<file path="src/rtl/ceyloniac_alu_muldiv.sv">
// Execute-stage ALU: single-cycle logic/arith/shift/compare ops into a
// registered result, plus an iterative multiply/divide engine into HI/LO.
// Handshake: a request is taken when op_valid is high and busy is low at a
// rising edge; done pulses for one cycle once the accepted op's results are
// visible; busy stays high from accept of a mul/div until its completion edge.
module ceyloniac_alu_muldiv #(
   parameter int ALU_DATA_WIDTH = 32,
   parameter int SHAMT_WIDTH    = 5
) (
   input  logic                      clk,
   input  logic                      rst_n,
   input  logic                      op_valid,
   input  logic [3:0]                alu_control,
   input  logic [ALU_DATA_WIDTH-1:0] alu_in_a,
   input  logic [ALU_DATA_WIDTH-1:0] alu_in_b,
   output logic                      busy,
   output logic                      done,
   output logic [ALU_DATA_WIDTH-1:0] alu_out,
   output logic                      zero,
   output logic                      overflow,
   output logic                      div_zero,
   output logic [ALU_DATA_WIDTH-1:0] hi,
   output logic [ALU_DATA_WIDTH-1:0] lo
);

   localparam int W = ALU_DATA_WIDTH;

   localparam logic [3:0] OP_AND  = 4'b0000;
   localparam logic [3:0] OP_OR   = 4'b0001;
   localparam logic [3:0] OP_ADD  = 4'b0010;
   localparam logic [3:0] OP_XOR  = 4'b0011;
   localparam logic [3:0] OP_NOR  = 4'b0100;
   localparam logic [3:0] OP_SUB  = 4'b0110;
   localparam logic [3:0] OP_SLT  = 4'b0111;
   localparam logic [3:0] OP_SLTU = 4'b1000;
   localparam logic [3:0] OP_SLL  = 4'b1001;
   localparam logic [3:0] OP_SRL  = 4'b1010;
   localparam logic [3:0] OP_SRA  = 4'b1011;

   typedef enum logic [1:0] {
      ST_IDLE = 2'd0,
      ST_RUN  = 2'd1,
      ST_FIN  = 2'd2
   } state_t;

   state_t                 state_q, state_d;
   logic [SHAMT_WIDTH-1:0] cnt_q, cnt_d;
   logic                   is_div_q, is_div_d;
   logic                   a_neg_q, a_neg_d;
   logic                   b_neg_q, b_neg_d;
   logic                   b_zero_q, b_zero_d;
   logic [W-1:0]           a_orig_q, a_orig_d;
   logic [W-1:0]           opnd_q, opnd_d;
   logic [2*W-1:0]         acc_q, acc_d;
   logic [W-1:0]           alu_out_q, alu_out_d;
   logic [W-1:0]           hi_q, hi_d;
   logic [W-1:0]           lo_q, lo_d;
   logic                   zero_q, zero_d;
   logic                   overflow_q, overflow_d;
   logic                   div_zero_q, div_zero_d;
   logic                   done_q, done_d;

   // single-cycle datapath signals
   logic [SHAMT_WIDTH-1:0] shamt;
   logic [W-1:0]           add_res, sub_res, sc_res;
   logic                   sc_ovf;

   // multicycle engine signals
   logic [W-1:0]           a_mag, b_mag;
   logic [W:0]             mul_sum, rem_sh, div_diff;
   logic                   div_ok;
   logic [2*W-1:0]         step_acc, mul_fix;
   logic [W-1:0]           fin_hi, fin_lo;

   assign shamt   = alu_in_b[SHAMT_WIDTH-1:0];
   assign add_res = alu_in_a + alu_in_b;
   assign sub_res = alu_in_a - alu_in_b;

   // Single-cycle result and signed-overflow flag for the current opcode
   always_comb begin
      sc_res = '0;
      sc_ovf = 1'b0;
      case (alu_control)
         OP_AND:  sc_res = alu_in_a & alu_in_b;
         OP_OR:   sc_res = alu_in_a | alu_in_b;
         OP_ADD: begin
            sc_res = add_res;
            sc_ovf = (alu_in_a[W-1] == alu_in_b[W-1]) && (add_res[W-1] != alu_in_a[W-1]);
         end
         OP_XOR:  sc_res = alu_in_a ^ alu_in_b;
         OP_NOR:  sc_res = ~(alu_in_a | alu_in_b);
         OP_SUB: begin
            sc_res = sub_res;
            sc_ovf = (alu_in_a[W-1] != alu_in_b[W-1]) && (sub_res[W-1] != alu_in_a[W-1]);
         end
         OP_SLT:  sc_res = {{(W-1){1'b0}}, ($signed(alu_in_a) < $signed(alu_in_b))};
         OP_SLTU: sc_res = {{(W-1){1'b0}}, (alu_in_a < alu_in_b)};
         OP_SLL:  sc_res = alu_in_a << shamt;
         OP_SRL:  sc_res = alu_in_a >> shamt;
         OP_SRA:  sc_res = $unsigned($signed(alu_in_a) >>> shamt);
         default: sc_res = '0;
      endcase
   end

   // Engine arithmetic: operand magnitudes, one shift-add / restoring-divide
   // step, and the final sign correction. acc holds {upper, lower} halves:
   // product/multiplier for mul, remainder/dividend-quotient for div.
   always_comb begin
      a_mag    = (~alu_control[0] & alu_in_a[W-1]) ? (~alu_in_a + 1'b1) : alu_in_a;
      b_mag    = (~alu_control[0] & alu_in_b[W-1]) ? (~alu_in_b + 1'b1) : alu_in_b;
      mul_sum  = {1'b0, acc_q[2*W-1:W]} + (acc_q[0] ? {1'b0, opnd_q} : {(W+1){1'b0}});
      rem_sh   = {acc_q[2*W-1:W], acc_q[W-1]};
      div_diff = rem_sh - {1'b0, opnd_q};
      div_ok   = ~div_diff[W];
      if (is_div_q) begin
         step_acc = {(div_ok ? div_diff[W-1:0] : rem_sh[W-1:0]), acc_q[W-2:0], div_ok};
      end else begin
         step_acc = {mul_sum, acc_q[W-1:1]};
      end
      mul_fix = (a_neg_q ^ b_neg_q) ? (~acc_q + 1'b1) : acc_q;
      if (is_div_q) begin
         if (b_zero_q) begin
            fin_hi = a_orig_q;
            fin_lo = '1;
         end else begin
            fin_hi = a_neg_q ? (~acc_q[2*W-1:W] + 1'b1) : acc_q[2*W-1:W];
            fin_lo = (a_neg_q ^ b_neg_q) ? (~acc_q[W-1:0] + 1'b1) : acc_q[W-1:0];
         end
      end else begin
         fin_hi = mul_fix[2*W-1:W];
         fin_lo = mul_fix[W-1:0];
      end
   end

   // Control FSM next-state and register updates
   always_comb begin
      state_d    = state_q;
      cnt_d      = cnt_q;
      is_div_d   = is_div_q;
      a_neg_d    = a_neg_q;
      b_neg_d    = b_neg_q;
      b_zero_d   = b_zero_q;
      a_orig_d   = a_orig_q;
      opnd_d     = opnd_q;
      acc_d      = acc_q;
      alu_out_d  = alu_out_q;
      hi_d       = hi_q;
      lo_d       = lo_q;
      zero_d     = zero_q;
      overflow_d = overflow_q;
      div_zero_d = div_zero_q;
      done_d     = 1'b0;
      case (state_q)
         ST_IDLE: begin
            if (op_valid) begin
               if (alu_control[3:2] == 2'b11) begin
                  state_d  = ST_RUN;
                  cnt_d    = '0;
                  is_div_d = alu_control[1];
                  a_neg_d  = ~alu_control[0] & alu_in_a[W-1];
                  b_neg_d  = ~alu_control[0] & alu_in_b[W-1];
                  b_zero_d = (alu_in_b == '0);
                  a_orig_d = alu_in_a;
                  if (alu_control[1]) begin
                     opnd_d = b_mag;
                     acc_d  = {{W{1'b0}}, a_mag};
                  end else begin
                     opnd_d = a_mag;
                     acc_d  = {{W{1'b0}}, b_mag};
                  end
               end else begin
                  alu_out_d  = sc_res;
                  zero_d     = (sc_res == '0);
                  overflow_d = sc_ovf;
                  done_d     = 1'b1;
               end
            end
         end
         ST_RUN: begin
            acc_d = step_acc;
            cnt_d = cnt_q + 1'b1;
            if (cnt_q == SHAMT_WIDTH'(W-1)) begin
               state_d = ST_FIN;
            end
         end
         ST_FIN: begin
            state_d    = ST_IDLE;
            hi_d       = fin_hi;
            lo_d       = fin_lo;
            alu_out_d  = fin_lo;
            zero_d     = (fin_lo == '0);
            overflow_d = 1'b0;
            if (is_div_q) begin
               div_zero_d = b_zero_q;
            end
            done_d     = 1'b1;
         end
         default: state_d = ST_IDLE;
      endcase
   end

   // State registers with synchronous active-low reset
   always_ff @(posedge clk) begin
      if (!rst_n) begin
         state_q    <= ST_IDLE;
         cnt_q      <= '0;
         is_div_q   <= 1'b0;
         a_neg_q    <= 1'b0;
         b_neg_q    <= 1'b0;
         b_zero_q   <= 1'b0;
         a_orig_q   <= '0;
         opnd_q     <= '0;
         acc_q      <= '0;
         alu_out_q  <= '0;
         hi_q       <= '0;
         lo_q       <= '0;
         zero_q     <= 1'b0;
         overflow_q <= 1'b0;
         div_zero_q <= 1'b0;
         done_q     <= 1'b0;
      end else begin
         state_q    <= state_d;
         cnt_q      <= cnt_d;
         is_div_q   <= is_div_d;
         a_neg_q    <= a_neg_d;
         b_neg_q    <= b_neg_d;
         b_zero_q   <= b_zero_d;
         a_orig_q   <= a_orig_d;
         opnd_q     <= opnd_d;
         acc_q      <= acc_d;
         alu_out_q  <= alu_out_d;
         hi_q       <= hi_d;
         lo_q       <= lo_d;
         zero_q     <= zero_d;
         overflow_q <= overflow_d;
         div_zero_q <= div_zero_d;
         done_q     <= done_d;
      end
   end

   assign busy     = (state_q != ST_IDLE);
   assign done     = done_q;
   assign alu_out  = alu_out_q;
   assign zero     = zero_q;
   assign overflow = overflow_q;
   assign div_zero = div_zero_q;
   assign hi       = hi_q;
   assign lo       = lo_q;

endmodule

</file>
<file path="config.mk">
export PLATFORM = asap7
export DESIGN_NAME = ceyloniac_alu_muldiv
export DESIGN_NICKNAME = d
export VERILOG_FILES = /design/src/rtl/ceyloniac_alu_muldiv.sv
export SDC_FILE = /design/constraint.sdc
export NUM_CORES = 2
export LEC_CHECK = 0
export ABC_CLOCK_PERIOD_IN_PS = 1060
export BUFFER_PORTS_ARGS = -buffer_cell BUFx2_ASAP7_75t_R
export CAP_MARGIN = 5
export CORE_ASPECT_RATIO = 1.75
export CORE_MARGIN = 1
export CORE_UTILIZATION = 35
export CORNER = TC
export CTS_CLUSTER_SIZE = 14
export DETAILED_ROUTE_END_ITERATION = 16
export HOLD_SLACK_MARGIN = 3.0
export PLACE_DENSITY_LB_ADDON = 0.2
export SYNTH_ARGS = -nofsm -noshare
export SYNTH_HDL_FRONTEND = slang
export SYNTH_SLANG_ARGS = --single-unit
</file>
<file path="constraint.sdc">
# times in ps, capacitances in fF
create_clock -name clk -period 1060 [get_ports clk]
set_input_delay 106 -clock clk [delete_from_list [all_inputs] [get_ports clk]]
set_output_delay 106 -clock clk [all_outputs]
set_load 5 [all_outputs]
</file>
==> flow_metrics.tcl <==
set metrics [dict create \
    crit_arrival_ps 761 \
    whs_ps 62.5 \
    synthFlopType "DFFHQNx1" \
    grt_max_degree 89 \
    fin_crit_sh_pct 64.6 \
    fp-row-count 177 \
    async_flop_share_pct 0 \
    viasPerCell 8.95 \
    hpwl_mm 14.1 \
    status "finished, final reports clean" \
    clk_pin_slew_ps 17 \
    io_buffers 171 \
    wl_m4_mm 1.14 \
    rsz0062_at_grt "false" \
    drc 0 \
    wl_m3_mm 9.92 \
    n_antenna_cell 0 \
    max-cap-violations 0 \
    fmax_mhz 1460 \
    cts_buffers 21 \
    worstHoldStart "hi[20]$_SDFFE_PN0P_" \
    wl_m2_mm 5.26 \
    yosys_warnings 1 \
    die_area_um2 1470 \
    start_util_pct 35.2 \
    io_pins 172 \
    ys_ff_latch 239 \
    cts_resized 0 \
    overflow 0 \
    cts.hold.buffers_added 0 \
    nets 4086 \
    endpoint_kind "flop" \
    fp.dieW_um 29.4 \
    cp.required_ps 1137 \
    die_height_um 50.0 \
    netlist_top_cells_count "AO21x1 (453), BUFx2 (379), OA211x2 (343), INVx1 (315), NAND2x1 (307)" \
    p_leak_nw 445 \
    synth_area_leader_cell "DFFHQNx1" \
    tns_ps 0 \
    finalWirelength_mm 17.6 \
    cp-startpoint "acc_q[37]$_SDFFE_PN0P_" \
    h-tree-depth 1 \
    syn_avg_cell_area_um2 0.111 \
    grt_pass1_wl_mm 23.8 \
    synth_fp_nets 4228 \
    max-slew-margin-rel_pct 2.16 \
    netlist.area_leader.share_pct 15.1 \
    root_buffer "BUFx16f" \
    maxSlewViolCount 0 \
    period_needed_ps 685 \
    insertion_delay_ps 87 \
    hold_viol 0 \
    via_count 40000 \
    coreArea_um2 1310 \
    drive_gt1_share_pct 42.6 \
    cp_max_fo 37 \
    yosysMostFrequentCell "AO21x1" \
    power.total_w 0.00108 \
    power-per-cell-area_nw_per_um2 2290 \
    reg2reg_from "acc_q[37]$_SDFFE_PN0P_" \
    cts_setup_buffers 0 \
    clockBufferDepth 3 \
    synth_area_um2 460 \
    drt_iter0_drc 933 \
    synth_area_leaders "DFFHQNx1 (15%), XNOR2x2 (10%), OA211x2 (8.7%)" \
    critPathKind "reg2reg" \
    setup_viol 0 \
    fillers 6785 \
    irDropWorstVdd_mv 2.68 \
    synthToLayoutAreaGrowth_pct 2.68 \
    yosysSeqAreaShare_pct 15.1 \
    critPathLaunchType "flop" \
    cts_tree "built" \
    grt_pass1_vias 34300 \
    firstDrtPassIters 6 \
    syn_inst 4152 \
    yosysUniqueCellTypes 42 \
    grt.total_usage_pct 13.8 \
    worstMarginPinSlew_ps 313 \
    ant_nets 0 \
    skew_ps 11.1 \
    clock-sinks 239 \
    hp-class "reg2reg" \
    gp_congestion 0.692 \
    routedWlPerCell_um 3.95 \
]
==> registers in the layout, indices dropped and copies added (netlist names) <==
name      flops
zero          1
opnd_q       32
cnt_q         5
done          1
alu_out      32
is_div_q      1
acc_q        64
a_orig_q     32
div_zero      1
overflow      1
b_zero_q      1
lo           32
state_q       2
a_neg_q       1
hi           32
b_neg_q       1
==> report_power, final <==
part           total, W  switching, W  internal [W]
Combinational  0.000460      0.000250      0.000210
Clock          0.000320      0.000116      0.000205
Sequential     0.000303     0.0000195      0.000284
Total           0.00108      0.000385      0.000698
==> worst paths after layout <==
check / end / slack (ps) / cells past startpoint
min: hi[20]$_SDFFE_PN0P_ / 63 / 1
max: acc_q[46]$_SDFFE_PN0P_ / 375 / 13
max reg2reg: acc_q[46]$_SDFFE_PN0P_ / 375 / 13
min reg2reg: hi[20]$_SDFFE_PN0P_ / 63 / 1
==> placed cells by master (no fill, tap or decap), types with 60 or more instances in the layout <==
cell type	netlist	final
BUFx2	379	183
NOR2x1	220	220
NAND2x1	307	307
OA21x2	234	234
AND2x2	272	272
OR3x1	184	184
XNOR2x2	301	301
OR2x2	95	95
AOI21x1	60	60
DFFHQNx1	239	236
MAJx2	88	88
OA211x2	343	343
AND3x1	141	141
AO21x1	453	453
INVx1	315	311
OAI21x1	74	74
==> routing by layer <==
layer / vias up / part of all wire (%) / track usage, %
M7: - / 0.52 / 0.610
M6: 10 / 0.051 / 0.0337
M5: 16 / 6.9 / 6.22
M4: 463 / 6.5 / 1.70
M3: 2435 / 56 / 33.3
M2: 22700 / 30 / 24.3
M1: 14300 / - / -
==> worst max-delay path, cell delays in order, from the launching register on <==
cell	delay, ps
DFFHQNx1	116
INVx1	64
NAND2x1	31
MAJx2	33
OA222x2	36
NAND2x1	17
AO21x1	40
AO21x1	42
AO21x1	35
XNOR2x2	83
AND3x1	51
XNOR2x2	36
OA211x2	31
AO21x1	23
==> logic make-up (layout without fill, tap and decap cells) <==
kind of cell / count (synthesis) / count (layout) / share of synthesized area, %
AOI/OAI and AO/OA: 1422 / 1422 / 34.4
and+or+nand+nor: 1349 / 1349 / 26.3
buffers and inverters: 696 / 569 / 9.04
xor gates and xnor gates: 353 / 353 / 12.3
DFF: 239 / 239 / 15.1
adders and majority gates: 93 / 93 / 2.73
==> stage by stage <==
stage                     instance area, um2  cells  worst slack, ps  utilization (%)
after floorplan                          460   4152              395                -
after global placement                   462   4430              312             35.3
after detailed placement                 462   4430              315             35.3
after CTS                                472   4468              387             36.1
after global routing                     472   4468              368             36.1
final                                    472   4468              375             36.1
==> layout make-up <==
| class | count | area, um2 | area share, % |
|---|---|---|---|
| clock inverter | 2 | 0.496 | 0.105 |
| timing repair buffer | 216 | 16.7 | 3.53 |
| inverter | 315 | 13.8 | 2.93 |
| tap | 443 | 12.9 | 2.73 |
| sequential | 239 | 69.8 | 14.8 |
| clock buffer | 36 | 9.93 | 2.10 |
| multi-input combinational | 3217 | 349 | 73.8 |
Note: power is estimated with default switching activity, not from simulation.
